**src/rtl/turn_sequencer.sv**
```systemverilog
`timescale 1ns/1ps
// turn_sequencer
// Turn controller for the reversi game core. Rotates the active player,
// issues a one-cycle turn_start pulse per turn, counts consecutive passes,
// optionally forces a pass when a player stalls past TIMEOUT cycles, and
// ends the game on a full board or when every player has passed in a row.
// All outputs come straight from registers.

module turn_sequencer #(
  parameter int NUM_PLAYERS = 2,
  parameter int TIMEOUT     = 0,
  parameter int TURN_W      = 7,
  localparam int PW         = (NUM_PLAYERS > 2) ? $clog2(NUM_PLAYERS) : 1
) (
  input  logic              clk,
  input  logic              resetn,
  input  logic              initialize,
  input  logic              move_done,
  input  logic              pass,
  input  logic              board_full,
  output logic [PW-1:0]     current_player,
  output logic              turn_start,
  output logic              awaiting_move,
  output logic              timed_out,
  output logic [3:0]        consec_passes,
  output logic [TURN_W-1:0] turn_count,
  output logic              game_over
);

  // Timer is kept at least one bit wide so the design stays legal with the
  // timer disabled; in that case it is held at zero.
  localparam int TW = (TIMEOUT > 0) ? $clog2(TIMEOUT + 1) : 1;

  localparam logic [TW-1:0]     TIMER_LAST  = (TIMEOUT > 0) ? TW'(TIMEOUT - 1) : {TW{1'b0}};
  localparam logic [PW-1:0]     LAST_PLAYER = PW'(NUM_PLAYERS - 1);
  localparam logic [3:0]        PASS_LIMIT  = 4'(NUM_PLAYERS);
  localparam logic [TURN_W-1:0] TURN_MAX    = {TURN_W{1'b1}};

  typedef enum logic [1:0] {
    ST_IDLE  = 2'd0,
    ST_START = 2'd1,
    ST_WAIT  = 2'd2,
    ST_OVER  = 2'd3
  } state_t;

  state_t              state_r;
  state_t              state_s;
  logic [PW-1:0]       player_r;
  logic [PW-1:0]       player_s;
  logic [TURN_W-1:0]   turn_cnt_r;
  logic [TURN_W-1:0]   turn_cnt_s;
  logic [3:0]          passes_r;
  logic [3:0]          passes_s;
  logic [3:0]          passes_inc_s;
  logic [TW-1:0]       timer_r;
  logic [TW-1:0]       timer_s;
  logic                expire_s;
  logic                timed_out_s;
  logic                turn_start_r;
  logic                awaiting_r;
  logic                timed_out_r;
  logic                game_over_r;

  // Wrap-around successor of a player index.
  function automatic logic [PW-1:0] next_player(input logic [PW-1:0] p);
    logic [PW-1:0] n;
    if (p == LAST_PLAYER) begin
      n = {PW{1'b0}};
    end else begin
      n = p + PW'(1);
    end
    return n;
  endfunction

  // Turn counter increment that sticks at all-ones.
  function automatic logic [TURN_W-1:0] sat_inc(input logic [TURN_W-1:0] c);
    logic [TURN_W-1:0] n;
    if (c == TURN_MAX) begin
      n = c;
    end else begin
      n = c + TURN_W'(1);
    end
    return n;
  endfunction

  // Next-state and next-datapath decision for the turn flow.
  always_comb begin
    state_s      = state_r;
    player_s     = player_r;
    turn_cnt_s   = turn_cnt_r;
    passes_s     = passes_r;
    timer_s      = timer_r;
    timed_out_s  = 1'b0;
    passes_inc_s = passes_r + 4'd1;
    if (TIMEOUT > 0) begin
      expire_s = (timer_r == TIMER_LAST);
    end else begin
      expire_s = 1'b0;
    end

    if (initialize) begin
      state_s    = ST_START;
      player_s   = {PW{1'b0}};
      turn_cnt_s = {TURN_W{1'b0}};
      passes_s   = 4'd0;
      timer_s    = {TW{1'b0}};
    end else begin
      case (state_r)
        ST_IDLE: begin
          state_s = ST_IDLE;
        end
        ST_START: begin
          state_s = ST_WAIT;
          timer_s = {TW{1'b0}};
        end
        ST_WAIT: begin
          if (board_full) begin
            state_s = ST_OVER;
            timer_s = {TW{1'b0}};
          end else if (move_done) begin
            passes_s   = 4'd0;
            player_s   = next_player(player_r);
            turn_cnt_s = sat_inc(turn_cnt_r);
            timer_s    = {TW{1'b0}};
            state_s    = ST_START;
          end else if (pass || expire_s) begin
            // An explicit pass on the expiry edge is a normal pass.
            passes_s    = passes_inc_s;
            timed_out_s = ~pass;
            timer_s     = {TW{1'b0}};
            if (passes_inc_s == PASS_LIMIT) begin
              state_s = ST_OVER;
            end else begin
              player_s   = next_player(player_r);
              turn_cnt_s = sat_inc(turn_cnt_r);
              state_s    = ST_START;
            end
          end else begin
            if (TIMEOUT > 0) begin
              timer_s = timer_r + TW'(1);
            end else begin
              timer_s = {TW{1'b0}};
            end
          end
        end
        ST_OVER: begin
          state_s = ST_OVER;
        end
        default: begin
          state_s = ST_IDLE;
        end
      endcase
    end
  end

  // FSM state register.
  always_ff @(posedge clk or posedge resetn) begin
    if (resetn) begin
      state_r <= ST_IDLE;
    end else begin
      state_r <= state_s;
    end
  end

  // Datapath registers and registered status flags decoded from the next state.
  always_ff @(posedge clk or posedge resetn) begin
    if (resetn) begin
      player_r     <= {PW{1'b0}};
      turn_cnt_r   <= {TURN_W{1'b0}};
      passes_r     <= 4'd0;
      timer_r      <= {TW{1'b0}};
      turn_start_r <= 1'b0;
      awaiting_r   <= 1'b0;
      timed_out_r  <= 1'b0;
      game_over_r  <= 1'b0;
    end else begin
      player_r     <= player_s;
      turn_cnt_r   <= turn_cnt_s;
      passes_r     <= passes_s;
      timer_r      <= timer_s;
      turn_start_r <= (state_s == ST_START);
      awaiting_r   <= (state_s == ST_WAIT);
      timed_out_r  <= timed_out_s;
      game_over_r  <= (state_s == ST_OVER);
    end
  end

  assign current_player = player_r;
  assign turn_start     = turn_start_r;
  assign awaiting_move  = awaiting_r;
  assign timed_out      = timed_out_r;
  assign consec_passes  = passes_r;
  assign turn_count     = turn_cnt_r;
  assign game_over      = game_over_r;

endmodule

```
**config.mk**
```make
export PLATFORM = asap7
export DESIGN_NAME = turn_sequencer
export DESIGN_NICKNAME = d
export VERILOG_FILES = /design/src/rtl/turn_sequencer.sv
export SDC_FILE = /design/constraint.sdc
export NUM_CORES = 1
export LEC_CHECK = 0
export ABC_AREA = 1
export BUFFER_PORTS_ARGS = -buffer_cell BUFx3_ASAP7_75t_R
export CORE_MARGIN = 1
export CORE_UTILIZATION = 62
export CORNER = TC
export CTS_BUF_LIST = BUFx4_ASAP7_75t_R BUFx8_ASAP7_75t_R
export DETAILED_ROUTE_END_ITERATION = 10
export MAX_ROUTING_LAYER = M5
export PLACE_DENSITY = 0.95
export SYNTH_ARGS = -nofsm -noshare
export SYNTH_HDL_FRONTEND = slang
export SYNTH_SLANG_ARGS = --single-unit
```
**constraint.sdc**
```tcl
# times in ps, capacitances in fF
create_clock -name clk -period 491 [get_ports clk]
set_clock_uncertainty 5 [all_clocks]
set_input_delay 73.65 -clock clk [delete_from_list [all_inputs] [get_ports clk]]
set_output_delay 73.65 -clock clk [all_outputs]
set_load 0.5 [all_outputs]
```
==> impl_metrics.toml, run 1 <==
[synth]
ys_seq_elements = 17
yosysTopAreaCell = "DFFASRHQNx1"
synth_fa_ha_area_share_pct = 0
synthesis.area_per_instance_um2 = 0.1393
synth.top_cell.area_share_pct = 38.24
synthXorXnorAreaFrac_pct = 2.855
yosysWarningCount = 1
synth_comb_area_leader = "simple AND/OR/NAND/NOR gates"
syn_area_um2 = 16.85
synth_area_leaders = "DFFASRHQNx1 38%, AOI21x1 6.9%, INVx1 5.7%"
syn-instance-count = 121
synthDistinctLibCells = 26
synth_simple_gate_area_share_pct = 29.24
synth_compound_area_share_pct = 18.17
yosysSeqAreaShare_pct = 38.24

[worst_setup_path]
cp-end-kind = "output pin"
critPathLaunch = "turn_count[2]"
cp.arrival_ps = 184
reg2reg_from = "turn_count[0]"
critPathRequiredTime_ps = 412
path_max_fanout = 3
r2r_cells = 6
crit_type = "reg2out"
cp-start-kind = "flop"

[drt]
vias = 1110
top_layer = "M5"
first_iter_violations = 49
m4_length_um = 19
ant_nets = 0
drt-pass1-iter-count = 3
wire_per_inst_um = 1.418
vias_per_cell = 5.663
drc_errors = 0
wl_m2_um = 98
route.m3.wl_um = 146
drt_wl_total_um = 278

[sta]
slew_headroom_pct = 56.20
max_freq_ghz = 3.800
hold_viol = 0
slew_violations = 0
finalSetupTns_ps = 0
setup_violations = 0
min_period_ps = 263.1
finalCritPeriodShare_pct = 53.59
rsz0062_at_grt = "false"
worst_slew_pin_slew_ps = 140.2

[finish]
areaGrowthSynthToFinish_pct = 19.90
num_antenna_cells = 0
post-route-util_pct = 75.99
nNetsFinal = 165
final_area_um2 = 20.21
drive_above_1_share_pct = 31.01

[clocking]
numClockSinks = 17
cts_tree = "built"
cts_buffer_depth = 2
clock_latency_ps = 53
cts_resized = 0
post-cts-setup-buffer-count = 0
cts_buffers = 3
hold_buffers = 0
path_clk_slew_ps = 22
h-tree-depth = 1
clockRootBuffer = "BUFx4"

[power]
power.leakage_nw = 13.55
p_per_area_nw_per_um2 = 4895
ir_worst_vdd_mv = 2.773

[place]
io_buffers = 20
hpwl_um = 224.5
placedInstanceArea_um2 = 19.81
gp_congestion = 0.5494

[floorplan]
dieArea_um2 = 52.03
initial_core_util_pct = 63.38
pin_count = 22
core_area_um2 = 26.59
rows = 19
dieHeight_um = 7.213
die_w_um = 7.213

[worst_hold_path]
worstHoldPathType = "in2async"

[run_status]
status = "finished clean"

[global_routing]
grt_max_degree = 18
grtUsageTotal_pct = 9.517
grt.overflow.total = 0
grt_first_pass_wirelength_um = 473
grt_pass1_vias = 1089

[job]
maxCapViolCount = 0
stage by stage:
stage	instances	worst slack [ps]	power (mW)	hold WS [ps]
2_1_floorplan	137	253.4	0.06555	68.35
3_3_place_gp	192	235.5	0.07202	73.21
3_5_place_dp	192	231.7	0.07284	75.23
4_1_cts	196	227.2	0.09893	46.35
5_1_grt	196	222.1	0.1025	47.44
6_report	196	227.9	0.09892	44.60
layout make-up:
type / count / area [um2]
clock buffer: 3 / 0.3062
clock inverter: 1 / 0.08748
fill: 152 / 6.386
inverter: 26 / 1.254
multi-input combinational: 73 / 8.471
sequential: 17 / 6.444
tap: 38 / 1.108
tie: 18 / 0.7873
timing repair buffer: 20 / 1.750
worst max-delay path, stage by stage (launching register included):
cell         delay (ps)
DFFASRHQNx1          77
INVx1                31
BUFx3                24
flip-flops by register name (all words and copies together) (netlist names):
register	flops
current_player	1
turn_count	7
game_over	1
state_r	2
awaiting_move	1
consec_passes	4
turn_start	1
power by group:
part / switching (mW) / internal, mW
combinational: 0.0188 / 0.0141
sequential: 0.00495 / 0.0342
clock: 0.0149 / 0.0121
total: 0.0386 / 0.0603
worst paths after layout:
| check | end | slack, ps |
|---|---|---|
| setup / recovery | turn_count[2] | 228 |
| hold / removal | turn_count[1] | 45 |
| setup reg to reg | turn_count[5] | 237 |
| hold reg to reg | state_r[1] | 76 |
| max in group asynchronous | turn_count[5] | 411 |
| min in group clk | state_r[0] | 49 |
cell usage after synthesis:
| library cell | instances |
|---|---|
| OR3x1 | 1 |
| AO21x2 | 2 |
| NOR3x1 | 5 |
| AO22x1 | 2 |
| INVx4 | 2 |
| NOR2x2 | 5 |
| XOR2x2 | 3 |
| TIEHIx1 | 1 |
| AO21x1 | 6 |
| NAND3x1 | 1 |
| BUFx2 | 1 |
| NAND2x2 | 1 |
| AND2x4 | 1 |
| OA21x2 | 2 |
| AND3x1 | 2 |
| INVx1 | 22 |
| INVx2 | 2 |
| OAI21x1 | 6 |
| BUFx12f | 2 |
| DFFASRHQNx1 | 17 |
| NAND3x2 | 2 |
| AOI21x1 | 10 |
| AND2x2 | 5 |
| NAND2x1 | 9 |
| NOR2x1 | 10 |
| TIELOx1 | 1 |
per-layer routing:
layer  vias up  GRT usage (%)
M6           0              -
M1         426              -
M4          16          2.049
M5           0          3.521
M2         618          15.40
M3          50          14.81
M7           -              -
placed cells by master, fill, tap and decap left out, types with 3 or more instances in the layout:
cell	count
AND2x2	5
AO21x1	6
AOI21x1	10
BUFx3	20
BUFx4	3
DFFASRHQNx1	17
INVx1	22
INVx4	3
NAND2x1	9
NOR2x1	10
NOR2x2	5
NOR3x1	5
OAI21x1	6
TIEHIx1	17
XOR2x2	3
kinds of logic (layout without fill, tap and decap cells):
logic type	count (synthesis)	count (layout)
AND/OR/NAND/NOR	42	42
other	2	18
AO/OA/AOI/OAI	28	28
buffers and inverters	29	50
XOR/XNOR	3	3
flip-flops	17	17
No activity file was read; power rests on OpenSTA's default activity.
==> run 2: changes to the inputs <==
--- a/config.mk
+++ b/config.mk
@@ -8,12 +8,12 @@
 export ABC_AREA = 1
 export BUFFER_PORTS_ARGS = -buffer_cell BUFx3_ASAP7_75t_R
 export CORE_MARGIN = 1
-export CORE_UTILIZATION = 62
+export CORE_UTILIZATION = 52
 export CORNER = TC
 export CTS_BUF_LIST = BUFx4_ASAP7_75t_R BUFx8_ASAP7_75t_R
 export DETAILED_ROUTE_END_ITERATION = 10
 export MAX_ROUTING_LAYER = M5
-export PLACE_DENSITY = 0.95
+export PLACE_DENSITY = 0.88
 export SYNTH_ARGS = -nofsm -noshare
 export SYNTH_HDL_FRONTEND = slang
 export SYNTH_SLANG_ARGS = --single-unit
==> constraint.sdc (replaced) <==
# times in ps, capacitances in fF
create_clock -name clk -period 230 [get_ports clk]
set_clock_uncertainty 5 [all_clocks]
set_input_delay 34.5 -clock clk [delete_from_list [all_inputs] [get_ports clk]]
set_output_delay 34.5 -clock clk [all_outputs]
set_load 0.5 [all_outputs]
==> impl_metrics.toml, run 2 (synthesis gave the netlist of run 1 again) <==
[run_status]
status = "finished clean"

[worst_hold_path]
worstHoldPathCells = 3
hold_end = "state_r[0]"
worstHoldPathType = "in2reg"
min-delay-start = "initialize"

[drt]
ant_nets = 0
vias = 1146
drt_wl_total_um = 308
drc_errors = 0
wire_per_inst_um = 1.419
drt-pass1-iter-count = 2
first_iter_violations = 21
vias_per_cell = 5.281

[clocking]
clockRootBuffer = "BUFx4"
hold_buffers = 0
cts_tree = "built"
path_clk_slew_ps = 21
numClockSinks = 17
h-tree-depth = 1
clock_latency_ps = 52
cts_buffer_depth = 2
cts_buffers = 3

[floorplan]
dieHeight_um = 7.693
initial_core_util_pct = 55.58
pin_count = 22
rows = 20
dieArea_um2 = 59.18
die_w_um = 7.693
core_area_um2 = 30.33

[worst_setup_path]
r2r_cells = 6
r2r_end = "turn_count[5]"
cp-end-kind = "output pin"
cp.arrival_ps = 185
path_max_fanout = 2
reg2reg_from = "turn_count[2]"
crit_type = "reg2out"
cp-start-kind = "flop"
r2r_slack_ps = 7
critPathRequiredTime_ps = 191

[power]
ir_worst_vdd_mv = 5.210
power.leakage_nw = 16.50
p_per_area_nw_per_um2 = 10040

[finish]
nNetsFinal = 184
fin_cells = 217
largest_register_ffs = 7
layout_commonest_cell = "BUFx3"
areaGrowthSynthToFinish_pct = 32.62
post-route-util_pct = 73.70
num_antenna_cells = 0
drive_above_1_share_pct = 41.81
layout_common_cells = "37 x BUFx3, 20 x INVx1, 17 x DFFASRHQNx1, 17 x TIEHIx1, 10 x AOI21x1"

[sta]
finalSetupTns_ps = 0
hold_viol = 0
min_period_ps = 224.9
setup_violations = 0
finalCritPeriodShare_pct = 97.77
slew_headroom_pct = 54.03
rsz0062_at_grt = "true"
slew_violations = 0
max_freq_ghz = 4.447
worst_slew_pin_slew_ps = 147.1
whs_ps = 4.013

[place]
io_buffers = 20
placed_cells = 207
gp_congestion = 0.5512
hpwl_um = 244.6

[global_routing]
grt_pass1_vias = 1165
grt_first_pass_wirelength_um = 520
grt.overflow.total = 0
grt_max_degree = 18
grtUsageTotal_pct = 9.117

[job]
maxCapViolCount = 0
## run 2: cell types whose count changed in the layout (fill, tap and decap cells not counted), sizes merged
cell and change:
BUF +19
## run 2: worst max path at each step
stage	from	end	slack, ps	cells after the start
floorplan	turn_count[0]	turn_count[5]	0.9	6
global placement	consec_passes[1]	turn_count[2]	9	7
detailed placement	turn_count[2]	turn_count[2]	4	5
CTS	turn_count[0]	turn_count[0]	0.1	3
global route	state_r[0]	turn_count[2]	-2	6
finish	turn_count[1]	turn_count[1]	5	3
## run 2: area by class of cell
class / instances / area (um2)
clock buffers: 3 / 0.3062
clock inverters: 1 / 0.05832
fillers: 151 / 7.975
inverters: 26 / 1.283
multi-input cells: 73 / 8.777
flip-flops and latches: 17 / 6.444
well taps: 40 / 1.166
tie cells: 18 / 0.7873
repair buffers: 39 / 3.528
## run 2: report_power, final
group	internal, mW	switching, mW
Clock	0.0247	0.0282
Sequential	0.0730	0.00820
Combinational	0.0439	0.0465
## run 2: timing repair
item | in CTS | in global routing
pin swaps | 0 | 5
endpoints found under the setup margin | 1 | 7
setup buffers | 1 | 5
gates resized for setup | 1 | 5
## run 2: metal layers
layer | share of wire [%] | track usage (%) | routed length (um) | up-vias
M1 | - | - | - | 463
M3 | 54 | 14.70 | 166 | 50
M2 | 34 | 13.54 | 105 | 621
M5 | 3.2 | 2.886 | 10 | 0
M6 | 0 | - | 0 | 0
M7 | 0 | - | 0 | -
M4 | 8.1 | 2.968 | 25 | 12
## run 2: worst max-delay path, cell delays in order, from the launching register on
cell         delay [ps]
DFFASRHQNx1          72
BUFx3                28
INVx1                14
BUFx3                19
## run 2: stage by stage
step           power (mW)  instance area [um2]  worst slack [ps]
5_1_grt            0.2332                22.35            -1.920
3_5_place_dp       0.1662                21.13             3.754
2_1_floorplan      0.1399                17.61            0.9446
6_report           0.2245                22.35             5.131
4_1_cts            0.2203                21.59            0.1313
3_3_place_gp       0.1643                21.13             8.598
==> run 3: changes to the inputs <==
--- a/config.mk
+++ b/config.mk
@@ -12,7 +12,6 @@
 export CORNER = TC
 export CTS_BUF_LIST = BUFx4_ASAP7_75t_R BUFx8_ASAP7_75t_R
 export DETAILED_ROUTE_END_ITERATION = 10
-export MAX_ROUTING_LAYER = M5
 export PLACE_DENSITY = 0.88
 export SYNTH_ARGS = -nofsm -noshare
 export SYNTH_HDL_FRONTEND = slang
==> impl_metrics.toml, run 3 (synthesis gave the netlist of run 1 again) <==
[floorplan]
pin_count = 22
initial_core_util_pct = 55.58
die_w_um = 7.693
rows = 20
dieHeight_um = 7.693
core_area_um2 = 30.33
dieArea_um2 = 59.18

[clocking]
clock_latency_ps = 50
numClockSinks = 17
cts_buffers = 3
cts_tree = "built"
cts_buffer_depth = 2
clockRootBuffer = "BUFx4"
h-tree-depth = 1
path_clk_slew_ps = 20

[finish]
layout_commonest_cell = "BUFx3"
fillers = 164
layout_common_cells = "35 x BUFx3, 21 x INVx1, 17 x DFFASRHQNx1, 17 x TIEHIx1"
post-route-util_pct = 72.40
largest_register_ffs = 7
nNetsFinal = 182
areaGrowthSynthToFinish_pct = 30.28
num_antenna_cells = 0
fin_cells = 215
drive_above_1_share_pct = 38.86

[sta]
worst_slew_pin_slew_ps = 142.8
min_period_ps = 223.5
hold_viol = 0
rsz0062_at_grt = "true"
finalCritPeriodShare_pct = 97.15
slew_violations = 0
whs_ps = 5.769
finalWorstSetupSlack_ps = 6.548
setup_violations = 0
slew_headroom_pct = 55.38
max_freq_ghz = 4.475

[worst_setup_path]
r2r_cells = 6
cp-start-kind = "flop"
critPathMaxStageDelay_ps = 73
cp-end-kind = "output pin"
cpMostUsedCell = "BUFx3"
critPathRequiredTime_ps = 191
r2r_end = "turn_count[5]"
critical_path.top_delay_family = "flip-flops"
crit_buf_inv = 3
slowest_stage = "DFFASRHQNx1"
path_max_fanout = 3
crit_type = "reg2out"
cp.arrival_ps = 184
r2r_slack_ps = 7
reg2reg_from = "turn_count[3]"
crit_chain = "BUFx3 > INVx2 > BUFx3"

[place]
gp_congestion = 0.5052
pre_cts_ws_ps = 2.174
io_buffers = 20
hpwl_um = 234.9
placed_cells = 207

[job]
maxCapViolCount = 0

[drt]
first_iter_violations = 24
vias = 1168
drc_errors = 0
ant_nets = 0
drt-pass1-iter-count = 2
wire_per_inst_um = 1.353
vias_per_cell = 5.433
drt_wl_total_um = 291

[global_routing]
grtUsageTotal_pct = 6.630
grt_pass1_vias = 1150
grt.overflow.total = 0
grt_max_degree = 18
grt_first_pass_wirelength_um = 505

[worst_hold_path]
min-delay-start = "initialize"
worstHoldPathType = "in2reg"
hold_end = "state_r[0]"
worstHoldPathCells = 3

[power]
p_per_area_nw_per_um2 = 10350
ir_worst_vdd_mv = 7.456
finalPower_uw = 227.3
power.leakage_nw = 15.98

[run_status]
status = "finished clean"
run 3: cell types whose count changed in the layout (fill, tap and decap cells not counted), sizes merged:
cell  before  now
BUF       42   41
INV       27   26
run 3: worst min-delay path, delay by kind of cell:
kind / cells / cell delay [ps]
buf+inv: 2 / 31
simple gates: 1 / 9
run 3: cell type report:
cell class,count,area (um2),share of cell area (%)
multi-input combinational,73,8.529,38.84
sequential,17,6.444,29.35
timing repair buffer,37,3.353,15.27
inverter,26,1.268,5.777
tap,40,1.166,5.312
tie,18,0.7873,3.586
clock buffer,4,0.4082,1.859
run 3: per-stage QoR:
stage	area, um2	setup TNS [ps]
floorplan	17.61	0
global placement	21.13	0
detailed placement	21.13	0
CTS	21.64	0
global route	21.96	-1.418
finish	21.96	0
run 3: worst max path at each step:
stage | startpoint | endpoint | slack [ps] | depth (start not counted)
after floorplan | turn_count[0] | turn_count[5] | 0.9 | 6
after global placement | consec_passes[1] | turn_count[2] | 9 | 7
after detailed placement | turn_count[3] | turn_count[5] | 2 | 6
after CTS | turn_count[0] | turn_count[0] | 4 | 3
after global routing | turn_count[3] | turn_count[1] | -0.7 | 6
final | turn_count[2] | turn_count[2] | 7 | 3
run 3: power breakdown:
group          internal (mW)  switching (mW)  total (mW)  leakage [nW]
Clock                 0.0312          0.0264      0.0577         0.477
Combinational         0.0427          0.0458      0.0885          12.7
Sequential            0.0730         0.00802      0.0811          2.76
run 3: metal layers:
metal	share of wire (%)	track usage, %	routed length, um	up-vias
M1	-	-	-	460
M2	37	14.05	109	646
M3	49	13.58	144	49
M4	10	3.322	30	13
M5	2.4	1.299	7	0
M6	0	0	0	0
M7	0	0	0	-
run 3: what timing repair did:
item	in CTS	in global routing
hold buffers	0	0
resized for setup	1	0
setup buffers	1	3
endpoints found under the setup margin	1	6
pin swaps	0	2
endpoints found under the hold margin	0	0
